**src/rtl/pdm_mic_emulator_pkg.sv**
```systemverilog
// Shared definitions for the PDM microphone emulator.
//   - PCM / integrator widths and the default oversampling ratio
//   - FSM state encoding
//   - saturation limits and feedback levels for the 2nd-order modulator
//   - sign-extension and saturation helpers
package pdm_mic_emulator_pkg;

    localparam int PCM_W   = 16;
    localparam int ACC_W   = PCM_W + 6;
    localparam int SUM_W   = ACC_W + 2;   // headroom for a + b - c before clamping
    localparam int OSR_DEF = 75;

    typedef enum logic [1:0] {
        ST_IDLE      = 2'd0,
        ST_WAIT_EDGE = 2'd1,
        ST_RUN       = 2'd2
    } state_t;

    localparam logic signed [ACC_W-1:0] ACC_MAX = {1'b0, {(ACC_W-1){1'b1}}};
    localparam logic signed [ACC_W-1:0] ACC_MIN = {1'b1, {(ACC_W-1){1'b0}}};

    // Feedback is +/- PCM full scale expressed at integrator width.
    localparam logic signed [ACC_W-1:0] FB_POS =
        {{(ACC_W-PCM_W){1'b0}}, 1'b1, {(PCM_W-1){1'b0}}};
    localparam logic signed [ACC_W-1:0] FB_NEG =
        {{(ACC_W-PCM_W+1){1'b1}}, {(PCM_W-1){1'b0}}};

    function automatic logic signed [SUM_W-1:0] sext_acc(input logic signed [ACC_W-1:0] v);
        return {{(SUM_W-ACC_W){v[ACC_W-1]}}, v};
    endfunction

    function automatic logic signed [ACC_W-1:0] sext_pcm(input logic signed [PCM_W-1:0] v);
        return {{(ACC_W-PCM_W){v[PCM_W-1]}}, v};
    endfunction

    function automatic logic signed [ACC_W-1:0] sat(input logic signed [SUM_W-1:0] v);
        logic signed [ACC_W-1:0] r;
        if (v > sext_acc(ACC_MAX)) begin
            r = ACC_MAX;
        end else if (v < sext_acc(ACC_MIN)) begin
            r = ACC_MIN;
        end else begin
            r = v[ACC_W-1:0];
        end
        return r;
    endfunction

endpackage

```
**src/rtl/pdm_mic_emulator_if.sv**
```systemverilog
// PCM sample stream into the emulator (valid/ready).
//   pcm_data   signed PCM sample
//   pcm_valid  sample offered by the source
//   pcm_ready  emulator can take the sample this cycle
// master = sample source, slave = emulator.
interface pdm_mic_emulator_if import pdm_mic_emulator_pkg::*; ();

    logic signed [PCM_W-1:0] pcm_data;
    logic                    pcm_valid;
    logic                    pcm_ready;

    modport master (
        output pcm_data,
        output pcm_valid,
        input  pcm_ready
    );

    modport slave (
        input  pcm_data,
        input  pcm_valid,
        output pcm_ready
    );

endinterface

```
**src/rtl/pdm_mic_emulator_sd2_mod.sv**
```systemverilog
// 2nd-order saturating sigma-delta modulator core.
//   clk, rstn_in  clock / async active-low reset
//   clear         synchronous clear of integrators and output bit (run start)
//   step          advance one PDM bit
//   x             signed PCM input
//   bit_d         bit that the current step produces (registered internally on step)
module pdm_sd2_mod import pdm_mic_emulator_pkg::*; (
    input  logic                    clk,
    input  logic                    rstn_in,
    input  logic                    clear,
    input  logic                    step,
    input  logic signed [PCM_W-1:0] x,
    output logic                    bit_d
);

    logic signed [ACC_W-1:0] i1_q, i2_q;
    logic signed [ACC_W-1:0] i1_d, i2_d;
    logic signed [ACC_W-1:0] fb;
    logic signed [SUM_W-1:0] s1, s2;
    logic                    bit_q;

    // Feedback comes from the previously emitted bit.
    assign fb   = bit_q ? FB_POS : FB_NEG;
    assign s1   = sext_acc(i1_q) + sext_acc(sext_pcm(x)) - sext_acc(fb);
    assign i1_d = sat(s1);
    assign s2   = sext_acc(i2_q) + sext_acc(i1_d) - sext_acc(fb);
    assign i2_d = sat(s2);
    assign bit_d = ~i2_d[ACC_W-1];

    always_ff @(posedge clk or negedge rstn_in) begin
        if (!rstn_in) begin
            i1_q  <= '0;
            i2_q  <= '0;
            bit_q <= 1'b0;
        end else if (clear) begin
            i1_q  <= '0;
            i2_q  <= '0;
            bit_q <= 1'b0;
        end else if (step) begin
            i1_q  <= i1_d;
            i2_q  <= i2_d;
            bit_q <= bit_d;
        end
    end

endmodule

```
**src/rtl/pdm_mic_emulator.sv**
```systemverilog
// PDM MEMS microphone emulator: takes PCM samples over valid/ready and drives a
// 1-bit PDM line in the half period of the external mic clock picked by mic_channel.
//   clk, rstn_in   system clock / async active-low reset
//   enable         run the modulator; low returns to idle with the pad released
//   pcm            PCM stream (slave side)
//   mic_clk        PDM bit clock from the decimator, asynchronous to clk
//   mic_channel    0: drive while mic_clk high, 1: drive while mic_clk low
//   mic_data       PDM bit
//   mic_data_oe    pad output enable
//   underrun       sticky: a sample window ended without a fresh sample
//
// state        | meaning
// ST_IDLE      | pad released, no samples taken
// ST_WAIT_EDGE | enabled, waiting for the first active mic_clk edge
// ST_RUN       | one modulator step per active edge, samples accepted
module pdm_mic_emulator import pdm_mic_emulator_pkg::*; #(
    parameter int OSR = OSR_DEF
) (
    input  logic                     clk,
    input  logic                     rstn_in,
    input  logic                     enable,
    pdm_mic_emulator_if.slave        pcm,
    input  logic                     mic_clk,
    input  logic                     mic_channel,
    output logic                     mic_data,
    output logic                     mic_data_oe,
    output logic                     underrun
);

    localparam int CNT_W = $clog2(OSR);

    state_t                  state_q, state_d;
    logic [2:0]              mclk_sync;
    logic                    rise_q, fall_q;
    logic                    chan_q;
    logic                    act_pulse, opp_pulse;
    logic                    en_q;
    logic                    step, start, stop, ready_c;
    logic                    wrap, accept;
    logic [CNT_W-1:0]        osr_cnt;
    logic signed [PCM_W-1:0] x_q, nxt_q;
    logic                    nxt_full;
    logic                    bit_d;

    // Two flops resynchronise the pin, the third gives the previous level; the
    // edge pulses are registered so they land three clocks after the pin edge.
    always_ff @(posedge clk or negedge rstn_in) begin
        if (!rstn_in) begin
            mclk_sync <= '0;
            rise_q    <= 1'b0;
            fall_q    <= 1'b0;
        end else begin
            mclk_sync <= {mclk_sync[1:0], mic_clk};
            rise_q    <= mclk_sync[1] & ~mclk_sync[2];
            fall_q    <= ~mclk_sync[1] & mclk_sync[2];
        end
    end

    assign act_pulse = chan_q ? fall_q : rise_q;
    assign opp_pulse = chan_q ? rise_q : fall_q;

    // While running, the channel pin only takes effect at an active edge so a
    // change cannot shorten or stretch the half period being driven.
    always_ff @(posedge clk or negedge rstn_in) begin
        if (!rstn_in) begin
            chan_q <= 1'b0;
        end else if ((state_q != ST_RUN) || act_pulse) begin
            chan_q <= mic_channel;
        end
    end

    always_ff @(posedge clk or negedge rstn_in) begin
        if (!rstn_in) begin
            state_q <= ST_IDLE;
        end else begin
            state_q <= state_d;
        end
    end

    always_comb begin
        state_d = state_q;
        step    = 1'b0;
        start   = 1'b0;
        stop    = 1'b0;
        ready_c = 1'b0;
        case (state_q)
            ST_IDLE: begin
                if (enable) begin
                    state_d = ST_WAIT_EDGE;
                    start   = 1'b1;
                end
            end
            ST_WAIT_EDGE: begin
                if (!enable) begin
                    state_d = ST_IDLE;
                    stop    = 1'b1;
                end else if (act_pulse) begin
                    state_d = ST_RUN;
                    step    = 1'b1;
                end
            end
            ST_RUN: begin
                ready_c = ~nxt_full;
                if (act_pulse) begin
                    if (enable) begin
                        step = 1'b1;
                    end else begin
                        state_d = ST_IDLE;
                        stop    = 1'b1;
                    end
                end
            end
            default: begin
                state_d = ST_IDLE;
            end
        endcase
    end

    assign pcm.pcm_ready = ready_c;
    assign accept        = pcm.pcm_valid & ready_c;
    assign wrap          = step && (osr_cnt == CNT_W'(OSR - 1));

    always_ff @(posedge clk or negedge rstn_in) begin
        if (!rstn_in) begin
            osr_cnt <= '0;
        end else if (start) begin
            osr_cnt <= '0;
        end else if (step) begin
            osr_cnt <= wrap ? '0 : osr_cnt + 1'b1;
        end
    end

    // No bypass from nxt to x: a sample accepted on the wrap cycle waits for
    // the following wrap, which keeps the latency a fixed one to two windows.
    always_ff @(posedge clk or negedge rstn_in) begin
        if (!rstn_in) begin
            x_q      <= '0;
            nxt_q    <= '0;
            nxt_full <= 1'b0;
        end else if (accept) begin
            nxt_q    <= pcm.pcm_data;
            nxt_full <= 1'b1;
        end else if (wrap && nxt_full) begin
            x_q      <= nxt_q;
            nxt_full <= 1'b0;
        end
    end

    always_ff @(posedge clk or negedge rstn_in) begin
        if (!rstn_in) begin
            en_q     <= 1'b0;
            underrun <= 1'b0;
        end else begin
            en_q <= enable;
            if (enable && !en_q) begin
                underrun <= 1'b0;
            end else if (wrap && !nxt_full) begin
                underrun <= 1'b1;
            end
        end
    end

    pdm_sd2_mod u_mod (
        .clk     (clk),
        .rstn_in (rstn_in),
        .clear   (start),
        .step    (step),
        .x       (x_q),
        .bit_d   (bit_d)
    );

    // The pad is driven only for the half period after the active edge and is
    // released on the opposite edge so another mic can share the line.
    always_ff @(posedge clk or negedge rstn_in) begin
        if (!rstn_in) begin
            mic_data    <= 1'b0;
            mic_data_oe <= 1'b0;
        end else if (stop) begin
            mic_data    <= 1'b0;
            mic_data_oe <= 1'b0;
        end else if (step) begin
            mic_data    <= bit_d;
            mic_data_oe <= 1'b1;
        end else if (opp_pulse) begin
            mic_data_oe <= 1'b0;
        end
    end

endmodule

```
**src/flat_wrapper.sv**
```systemverilog
// flat-port wrapper written by rule: the top's interface ports become plain ports
module pdm_mic_emulator_flat import pdm_mic_emulator_pkg::*;
#(
    parameter int OSR = OSR_DEF
)
  (clk, rstn_in, enable, mic_clk, mic_channel, mic_data, mic_data_oe, underrun, pcm_pcm_data, pcm_pcm_valid, pcm_pcm_ready);
  pdm_mic_emulator_if pcm_i ();
  input  logic clk;
  input  logic rstn_in;
  input  logic enable;
  input  logic mic_clk;
  input  logic mic_channel;
  output logic mic_data;
  output logic mic_data_oe;
  output logic underrun;
  input wire logic [$bits(pcm_i.pcm_data)-1:0] pcm_pcm_data;
  input wire logic [$bits(pcm_i.pcm_valid)-1:0] pcm_pcm_valid;
  output wire logic [$bits(pcm_i.pcm_ready)-1:0] pcm_pcm_ready;
  assign pcm_i.pcm_data = pcm_pcm_data;
  assign pcm_i.pcm_valid = pcm_pcm_valid;
  assign pcm_pcm_ready = pcm_i.pcm_ready;
  pdm_mic_emulator #(.OSR(OSR)) u_core (.clk(clk), .rstn_in(rstn_in), .enable(enable), .pcm(pcm_i), .mic_clk(mic_clk), .mic_channel(mic_channel), .mic_data(mic_data), .mic_data_oe(mic_data_oe), .underrun(underrun));
endmodule
```
**config.mk**
```make
export PLATFORM = ihp-sg13g2
export DESIGN_NAME = pdm_mic_emulator_flat
export DESIGN_NICKNAME = d
export VERILOG_FILES = /design/src/rtl/pdm_mic_emulator_pkg.sv /design/src/rtl/pdm_mic_emulator_if.sv /design/src/rtl/pdm_mic_emulator_sd2_mod.sv /design/src/rtl/pdm_mic_emulator.sv /design/src/flat_wrapper.sv
export SDC_FILE = /design/constraint.sdc
export NUM_CORES = 1
export LEC_CHECK = 0
export ABC_AREA = 1
export BUFFER_PORTS_ARGS = -buffer_cell sg13g2_buf_2
export CORE_MARGIN = 20
export CORE_UTILIZATION = 35
export DETAILED_ROUTE_END_ITERATION = 10
export HOLD_SLACK_MARGIN = 0.08
export PLACE_DENSITY = 0.54
export RECOVER_POWER = 100
export SYNTH_ARGS = -nofsm -noshare
export SYNTH_HDL_FRONTEND = slang
export SYNTH_SLANG_ARGS = --single-unit
```
**constraint.sdc**
```tcl
create_clock -name clk -period 5.3 [get_ports clk]
set_input_delay 0.795 -clock clk [delete_from_list [all_inputs] [get_ports clk]]
set_output_delay 0.795 -clock clk [all_outputs]
set_load 0.005 [all_outputs]
```
Word-level counts from Yosys, hierarchy flattened
Cells that the tools add are included.
{"block": "totals", "register_bits": 97, "out_inout_bits": 4, "wordCells": 96, "input_bits": 22}
{"block": "classes", "bitwise_logic": 8, "magnitude_cmp": 4, "n_eq_ne": 8, "add_sub_neg": 5, "mux": 40, "reduce_logical": 15}
{"op": "two-way mux 22 bit", "n": 9}
{"op": "> comparator 24 x 22 -> 1 bit, second input constant", "n": 2}
{"op": "less-than comparator 24 x 22 -> 1 bit, second input constant", "n": 2}
{"op": "subtractor 23 x 22 -> 24 bit", "n": 2}
{"op": "adder 22 x 16 -> 23 bit", "n": 1}
{"op": "adder 22 x 22 -> 23 bit", "n": 1}
{"op": "two-way mux 7 bit", "n": 3}
{"op": "two-way mux 1 bit", "n": 20}
{"op": "two-way mux 2 bit", "n": 5}
{"op": "nonzero test 2 bit", "n": 4}
{"op": "adder 7 x 1 -> 7 bit, second input constant", "n": 1}
{"op": "== test 7 bit, second input constant", "n": 1}
{"op": "inequality test 2 bit, second input constant", "n": 3}
{"op": "case mux 2 bit (3 select lines)", "n": 1}
{"op": "inverter 1 bit", "n": 5}
{"op": "logical AND 1 bit", "n": 4}
{"op": "case mux 1 bit (2 select lines)", "n": 2}
{"op": "AND reduction 4 bit", "n": 1}
{"op": "bitwise AND 1 bit", "n": 3}
{"op": "inequality test 3 x 2 -> 1 bit, second input constant", "n": 1}
{"op": "nonzero test 3 bit", "n": 1}
{"op": "== test 2 x 1 -> 1 bit, second input constant", "n": 1}
{"op": "== test 2 bit, second input constant", "n": 1}
{"op": "zero test 1 bit", "n": 2}
{"op": "4 further kinds", "n": 4}

Depth between registers and ports, before layout
Gate-level depths: netlist (run 1).
{"block": "depth", "word_depth": 13, "depth_mapped": 59, "mapped_depth_nobuf": 58}

Hierarchy
From an unflattened synthesis (run 1), not the netlist that was laid out.
{"block": "unflattened", "cells_unflattened": 919, "hier_area_um2": 12475.7}
{"mod": "pdm_sd2_mod", "seq_area_each_um2": 2204.5, "instances": 1, "area_each_um2": 8511.3, "cells_per_inst": 714}
{"mod": "pdm_mic_emulator", "seq_area_each_um2": 2547.4, "instances": 1, "area_each_um2": 3964.5, "cells_per_inst": 205}

Worst setup path before layout (run 1)
OpenSTA, ideal clock, no wires.
{"block": "synth_timing", "path_kind": "register to register", "from": "register u_core.x_q[3]", "to": "register u_core.u_mod.i2_q[8]", "setup_slack_ps": 1601, "arrival_ps": 3581, "setup_ps": 118, "stages_incl_launch_ff": 54, "path_buffers": 1, "synth_period_minus_slack_ps": 3699, "required_ps": 5182, "path_cell_list": "dfrbpq_1 > xor2_1 > nand2_1 > nand2_2 > nand3_1 > nand2_2 > nand3_1 > nand2_2 > nand3_1 > nand2_2 > nand2_2 > nand2_2 > nand2_2 > nand2_2 > nand2_2 > nand2_2 > nand3_1 > nand2_2 > [... 18 more ...] > nand2_2 > nand2_2 > nand3_1 > nand2_2 > nand2_2 > nand2_2 > nand2_2 > nand2_2 > nand4_1 > nand3_1 > nand3_1 > a21oi_2 > nand2_2 > o21ai_1 > buf_8 > nand2_2 > nand2_2 > nand2_2"}
{"block": "synth_between", "elab_chain_len": 12, "word_cells_on_any_way": 14, "classes_between": "add/sub (4); order compare (4); mux (6)"}
{"item": "from (decl)", "line_no": "pdm_mic_emulator.sv:41", "source": "logic signed [PCM_W-1:0] x_q, nxt_q;"}
{"item": "from (signal assigned)", "line_no": "pdm_mic_emulator.sv:144", "source": "x_q <= nxt_q;"}
{"item": "adder 22 x 16 -> 23 bit *", "line_no": "pdm_mic_emulator_sd2_mod.sv:24", "source": "assign s1 = sext_acc(i1_q) + sext_acc(sext_pcm(x)) - sext_acc(fb);"}
{"item": "subtractor 23 x 22 -> 24 bit *", "line_no": "pdm_mic_emulator_sd2_mod.sv:24"}
{"item": "less-than comparator 24 x 22 -> 1 bit", "line_no": "pdm_mic_emulator_pkg.sv:40", "source": "end else if (v < sext_acc(ACC_MIN)) begin"}
{"item": "two-way mux 22 bit", "line_no": "pdm_mic_emulator_pkg.sv:40"}
{"item": "two-way mux 22 bit *", "line_no": "pdm_mic_emulator_pkg.sv:38", "source": "if (v > sext_acc(ACC_MAX)) begin"}
{"item": "adder 22 x 22 -> 23 bit *", "line_no": "pdm_mic_emulator_sd2_mod.sv:26", "source": "assign s2 = sext_acc(i2_q) + sext_acc(i1_d) - sext_acc(fb);"}
{"item": "subtractor 23 x 22 -> 24 bit *", "line_no": "pdm_mic_emulator_sd2_mod.sv:26"}
{"item": "less-than comparator 24 x 22 -> 1 bit", "line_no": "pdm_mic_emulator_pkg.sv:40"}
{"item": "two-way mux 22 bit", "line_no": "pdm_mic_emulator_pkg.sv:40"}
{"item": "two-way mux 22 bit *", "line_no": "pdm_mic_emulator_pkg.sv:38"}
{"item": "two-way mux 22 bit *", "line_no": "pdm_mic_emulator_sd2_mod.sv:39", "source": "end else if (step) begin"}
{"item": "two-way mux 22 bit *", "line_no": "pdm_mic_emulator_sd2_mod.sv:35", "source": "end else if (clear) begin"}
{"item": "to (signal assigned)", "line_no": "pdm_mic_emulator_sd2_mod.sv:41", "source": "i2_q <= i2_d;"}
{"item": "to (decl)", "line_no": "pdm_mic_emulator_sd2_mod.sv:16", "source": "logic signed [ACC_W-1:0] i1_q, i2_q;"}
Every way passes the cells marked *; elsewhere a longest branch is shown, timed or not. The select of a mux whose other input is x is not followed.
A chain may end at the register's enable or synchronous reset.

Worst setup path after layout (run 1)
{"block": "layout_timing", "from": "register u_core.x_q[3]", "to": "register u_core.u_mod.i2_q[10]"}
Same word-level chain as after synthesis.

==> qor.txt, run 1 <==
==================================================================================
Run status .......................................................... finished, violations left
Violations in the final reports ..................................... max-fanout violations
Startpoint types ....................................................    flip-flop
Residual DRC ........................................................            0
Slowest-stage cell, CP .............................................. sg13g2_o21ai_1
Total number of vias ................................................        5,588
Post-synth top cells ................................................ 192 x sg13g2_nand2_1, 105 x sg13g2_nand2_2, 101 x sg13g2_inv_1
Most frequently used cell type in the post-synthesis netlist ........ sg13g2_nand2_1
Fill cells ..........................................................        2,286
Final routed wire length divided by cell count ......................     20.34 um
Bufs on Longest Clock Path ..........................................            2
CTS Sinks ...........................................................           97
Startpoint of the worst setup timing path ........................... u_core.x_q[3]
Fmax ................................................................    218.2 MHz
Total inserted antenna cells ........................................            0
IO buf count ........................................................           25
Number of storage elements in the synthesis netlist .................           97
Distinct cells, synth ...............................................           35
Initial cell density of the core ....................................       35.80%
Cell type contributing the most total cell area after synthesis ..... sg13g2_dfrbpq_1
Pins over their fanout limit ........................................            1
CTS resizes .........................................................            0
Pin count of the biggest net entering global routing ................           17
Avg Synthesized Cell Area ...........................................    13.36 um2
Register area share after synthesis .................................       37.99%
Final-layout setup total negative slack .............................         0 ps
Delay-heaviest family, CP ........................................... simple AND/OR/NAND/NOR gates
GRT Util Overall ....................................................       5.578%
Largest clock skew in the final design ..............................     2.545 ps
Total Die Area ......................................................  0.05246 mm2
Destination of the worst register-to-register timing path ........... u_core.u_mod.i2_q[10]
Routability congestion estimate .....................................       0.4789
Number of post-CTS setup repair buffers .............................            0
Post-route clock period utilization .................................       86.48%
Number of antenna violations at the first check in global routing ...            0
Worst slew margin relative to its limit .............................       78.61%
Transition at the pin with the smallest max-transition slack ........     536.4 ps
Max-capacitance violation count .....................................            0
Multiplexer share of the synthesized area ...........................       1.596%
Core ar. ............................................................  0.03494 mm2
Critical path endpoint category .....................................    flip-flop
Compound-Gate Fraction of Synth Area ................................       10.34%
Horiz. Die Dim ......................................................     229.0 um
Clock transition at path regs .......................................        30 ps
Post-synth top area share ...........................................       37.99%
Count of cells along the worst register-to-register path ............           54
# Taps ..............................................................            0
Arrival @ worst endpoint ............................................      4770 ps
Most repeated library cell on the critical path ..................... sg13g2_nand2_2
First-pass GRT wire length ..........................................     34.51 mm
Cell count along the critical path ..................................           54
Mapped cell area ....................................................  0.01251 mm2
WS Path Type ........................................................ flip-flop to flip-flop
Largest driver fanout on the critical path ..........................            8
H-tree depth ........................................................            4
Via count of the first global-routing pass ..........................        6,074
Hold bufs inserted after CTS ........................................            0
Length of routed Metal4 wiring ......................................       215 um
Net count reported at finish ........................................        1,023
Detailed Route WL ...................................................     20.63 mm
Metal2 routed wirelength after detailed routing .....................     10.34 mm
Worst R2R Start ..................................................... u_core.x_q[3]
Required @ worst endpoint ...........................................      5490 ps
Simple-Gate Fraction of Synth Area ..................................       32.45%
Number of clock buffers inserted by TritonCTS .......................           17
CP max stage delay ..................................................       370 ps
Hold Path Stages ....................................................            0
Number of antenna-violating nets in the routed design ...............            0
Die height ..........................................................     229.0 um
Largest family of logic cells by synthesized area ................... simple AND/OR/NAND/NOR gates
Endpoint of the worst setup timing path ............................. u_core.u_mod.i2_q[10]
Core Rows ...........................................................           49
Clock period minus worst slack ......................................      4583 ps
Unrepaired setup endpoints after global routing .....................           no
Final setup vio count ...............................................            0
Num ports ...........................................................           26
Worst-case register-to-register setup slack .........................       720 ps
Mean number of vias per cell ........................................        5.511
Ranking of synthesized cells by area ................................ sg13g2_dfrbpq_1 38%, sg13g2_nand2_1 11%, sg13g2_nand2_2 9.1%
Post-synth net total ................................................          958
Classification of the worst-slack hold path ......................... flip-flop to flip-flop
Pre-antenna DRT Iters ...............................................            4
Post-synthesis instance total .......................................          936
Signed area change from the synthesized netlist to the final layout .       7.572%
Routed length on Metal3 .............................................     10.07 mm
Top FF cell, synth .................................................. sg13g2_dfrbpq_1
Hold Fails Final Rpt ................................................            0
CTS tree ............................................................         done
Cell at the root of the clock tree .................................. sg13g2_buf_8
Fraction of synthesized cell area in xor and xnor cells .............       10.10%
Max-slew violation total from the final report ......................            0
Half-perimeter wire length of the detailed placement result .........     16.05 mm
Total global routing overflow .......................................            0
Initial DRC Count ...................................................          135
Fraction of final layout cells sized beyond drive strength 1 ........       13.12%
Synthesis Warnings ..................................................            1
Combined buffer and inverter count along the critical path ..........            3
Later-pin clock latency in the skew report ..........................       300 ps
==================================================================================
-- worst register-to-register path, delay by kind of cell (launching register included) --
kind                   cells  stage delay, ps
buffers and inverters      3             480
AO/OA/AOI/OAI              2             550
XOR/XNOR                   2             330
flip-flops                 1             230
AND/OR/NAND/NOR           47            2890
-- placed cells by master, fill, tap and decap left out, drive strengths merged, types with 2 or more instances in the layout --
cell type,instances
nand2,297
inv,119
dfrbpq,97
buf,90
nor2,83
o21ai,78
xor2,45
xnor2,42
a21oi,35
nand3,35
nand2b,24
nor2b,22
a21o,16
mux2,11
nor3,5
or2,4
a221oi,3
nand3b,2
nor4,2
-- final cells by class --
type | count | area [um2] | share of cell area, %
inverter | 104 | 573.4 | 4.261
clock buffer | 17 | 749.3 | 5.569
sequential | 97 | 4752 | 35.32
timing repair buffer | 73 | 567.9 | 4.221
multi-input combinational | 708 | 6731 | 50.03
clock inverter | 15 | 81.65 | 0.6068
-- sequential cells by signal (all words and copies together), names as in the netlist --
name	cells
u_core.chan_q	1
u_core.en_q	1
u_core.fall_q	1
u_core.mclk_sync	3
u_core.mic_data	1
u_core.mic_data_oe	1
u_core.nxt_full	1
u_core.nxt_q	16
u_core.osr_cnt	7
u_core.rise_q	1
u_core.state_q	2
u_core.u_mod.bit_q	1
u_core.u_mod.i1_q	22
u_core.u_mod.i2_q	22
u_core.underrun	1
u_core.x_q	16
-- kinds of logic after synthesis --
logic type                count (synthesis)
AOI/OAI and AO/OA                       133
xor gates and xnor gates                 87
buffers and inverters                   131
DFF                                      97
muxes                                    11
and+or+nand+nor                         477
-- stage by stage --
step	hold WS [ps]	util (%)	instances	setup slack, ps	cell area [um2]
2_1_floorplan	183.6	-	936	1601	12510
3_3_place_gp	186.2	36.42	982	744.4	12720
3_5_place_dp	188.9	36.42	982	679.0	12720
4_1_cts	197.4	38.80	1014	660.9	13560
5_1_grt	205.3	38.51	1014	40.62	13460
6_report	194.8	38.51	1014	716.7	13460
-- how the worst min path moves through the flow --
stage | start | slack [ps] | to
floorplan | u_core.mclk_sync[0] | 180 | u_core.mclk_sync[1]
global placement | u_core.mclk_sync[0] | 190 | u_core.mclk_sync[1]
detailed placement | u_core.mclk_sync[0] | 190 | u_core.mclk_sync[1]
CTS | u_core.mclk_sync[0] | 200 | u_core.mclk_sync[1]
global route | u_core.mclk_sync[0] | 210 | u_core.mclk_sync[1]
finish | u_core.mclk_sync[0] | 190 | u_core.mclk_sync[1]
-- routing by layer --
layer	track usage [%]	vias to the layer above	share of wire, %
Metal3	10.04	30	49
Metal5	0	-	0
Metal1	-	3138	-
Metal2	12.49	2420	50
Metal4	0	0	1.0
Power of run 1 is not shown: default switching activity piles up to over one toggle a cycle in this logic, so the estimate is an artifact.
==> run 2, diff against run 1 <==
Settings changed: CORE_UTILIZATION 35 to 55, PLACE_DENSITY 0.54 to 0.78.
==> run 2 against run 1 <==
Against the previous run:
- the run still ends with max-fanout violations unresolved
- via count rose by 0.93%
- setup slack got worse by 54 ps
- routed wire length fell by 4.1%
- count of clock-buffer cells in the layout did not move
- first-iteration DRC count rose by 69%
==> qor.txt, run 2 (synthesis results as in run 1) <==
==================================================================================
Cell at the root of the clock tree .................................. sg13g2_buf_8
# Taps ..............................................................            0   unchanged
CP max stage delay ..................................................       330 ps   -40 ps
Clock period minus worst slack ......................................      4638 ps   +54.23 ps
Fraction of final layout cells sized beyond drive strength 1 ........       13.16%   +0.047 points
Core Rows ...........................................................           39   -20%
Final setup vio count ...............................................            0   unchanged
H-tree depth ........................................................            4   unchanged
CTS Sinks ...........................................................           97   unchanged
Final routed wire length divided by cell count ......................     19.43 um   -4.5%
GRT Util Overall ....................................................       7.447%   +1.9 points
Total inserted antenna cells ........................................            0   unchanged
Initial cell density of the core ....................................       56.48%   +21 points
Worst slew margin relative to its limit .............................       75.44%   -3.2 points
Signed area change from the synthesized netlist to the final layout .       7.891%
Post-placement cell count ...........................................          982   unchanged
Pre-antenna DRT Iters ...............................................            4   unchanged
Bufs on Longest Clock Path ..........................................            2   unchanged
Residual DRC ........................................................            0   unchanged
Slowest-stage cell, CP .............................................. sg13g2_nand2_1
Max-capacitance violation count .....................................            0   unchanged
WS Path Type ........................................................ flip-flop to flip-flop
First-pass GRT wire length ..........................................     32.46 mm   -5.9%
Run status .......................................................... finished, violations left
Total Die Area ......................................................  0.03641 mm2   -31%
Num ports ...........................................................           26   unchanged
Final-layout setup total negative slack .............................         0 ps   unchanged
Clock transition at path regs .......................................        30 ps   about the same
Largest clock skew in the final design ..............................     24.68 ps   +22.13 ps
Net count reported at finish ........................................        1,027   +0.39%
Highest-count cells in the layout ignoring fill and taps ............ 211 x sg13g2_nand2_1, 116 x sg13g2_inv_1, 97 x sg13g2_dfrbpq_1
Top Registers ....................................................... u_core.u_mod.i1_q (22), u_core.u_mod.i2_q (22)
Die height ..........................................................     190.8 um   -17%
Half-perimeter wire length of the detailed placement result .........     15.35 mm   -4.3%
Max-slew violation total from the final report ......................            0   unchanged
Number of antenna-violating nets in the routed design ...............            0   unchanged
Via count of the first global-routing pass ..........................        5,742   -5.5%
Core ar. ............................................................  0.02215 mm2   -37%
Fmax ................................................................    215.6 MHz   -1.2%
Mean number of vias per cell ........................................        5.540   +0.53%
Classification of the worst-slack hold path ......................... flip-flop to flip-flop
Final instance count without filler cells ...........................        1,018   +0.39%
Detailed Route WL ...................................................     19.78 mm   -4.1%
Later-pin clock latency in the skew report ..........................       310 ps   about the same
IO buf count ........................................................           25   unchanged
CTS tree ............................................................         done
Startpoint types ....................................................    flip-flop
Total number of vias ................................................        5,640   +0.93%
Largest driver fanout on the critical path ..........................            8   unchanged
Unrepaired setup endpoints after global routing .....................           no
Post-route clock period utilization .................................       87.50%   +1.0 points
Total global routing overflow .......................................            0   unchanged
Horiz. Die Dim ......................................................     190.8 um   -17%
Pin count of the biggest net entering global routing ................           17   unchanged
Routability congestion estimate .....................................       0.4987   +4.1%
Hold Fails Final Rpt ................................................            0   unchanged
Arrival @ worst endpoint ............................................      4810 ps   +40 ps
Most repeated library cell on the critical path ..................... sg13g2_nand2_2
CTS resizes .........................................................            0   unchanged
Number of clock buffers inserted by TritonCTS .......................           17   unchanged
Transition at the pin with the smallest max-transition slack ........     615.8 ps   +79.42 ps
Number of antenna violations at the first check in global routing ...            0   unchanged
Most common library cell in the layout ignoring fill and taps ....... sg13g2_nand2_1
Required @ worst endpoint ...........................................      5470 ps   -20 ps
Critical path endpoint category .....................................    flip-flop
Violations in the final reports ..................................... max-fanout violations
Initial DRC Count ...................................................          228   +69%
Pins over their fanout limit ........................................            1   unchanged
==================================================================================
==> run 2: final timing paths <==
kind,start,end,slack [ps],cells after the start
worst max register to register,u_core.x_q[3],u_core.u_mod.i2_q[4],660,54
worst min register to register,u_core.mclk_sync[0],u_core.mclk_sync[1],200,0
worst max-delay path,u_core.x_q[3],u_core.u_mod.i2_q[4],660,54
worst min-delay path,u_core.mclk_sync[0],u_core.mclk_sync[1],200,0
max in group asynchronous,rstn_in,u_core.u_mod.i2_q[12],3680,5
min in group asynchronous,rstn_in,u_core.osr_cnt[5],760,1
==> run 2: repair_timing <==
action,4_1_cts,5_1_grt
hold buffers,0,0
setup endpoints to repair,0,8
setup buffers,0,4
==> run 2: per-layer routing <==
metal / GRT usage, % / part of all wire (%) / wire length, um / vias to the layer above
Metal1: - / - / - / 3149
Metal2: 17.77 / 53 / 10540 / 2426
Metal3: 12.58 / 45 / 8917 / 65
Metal4: 0 / 1.6 / 323 / 0
Metal5: 0 / 0 / 0 / -
==> run 2: worst max-delay path: cells and delay by family, from the launching register on <==
family / cells / cell delay [ps]
AND/OR/NAND/NOR: 49 / 3490
AO/OA/AOI/OAI: 2 / 250
XOR/XNOR: 1 / 170
flip-flops: 1 / 240
buffers and inverters: 2 / 340
==> run 2: stage by stage <==
step | hold WS [ps] | cell area [um2] | worst slack [ps] | utilization (%)
2_1_floorplan | 183.6 | 12510 | 1601 | -
3_3_place_gp | 190.5 | 12720 | 723.5 | 57.43
3_5_place_dp | 191.0 | 12720 | 596.0 | 57.43
4_1_cts | 199.1 | 13550 | 551.8 | 61.19
5_1_grt | 200.3 | 13500 | 116.3 | 60.93
6_report | 197.9 | 13500 | 662.4 | 60.93
==> run 2: final cells by class <==
class                           instances  area, um2
Clock buffer                           17      749.3
Sequential cell                        97       4752
Clock inverter                         15      81.65
Fill cell                            1219       8653
Multi-Input combinational cell        708       6741
Inverter                              104      578.8
Timing Repair Buffer                   77      593.3
Power of run 2 is left out for the same reason.
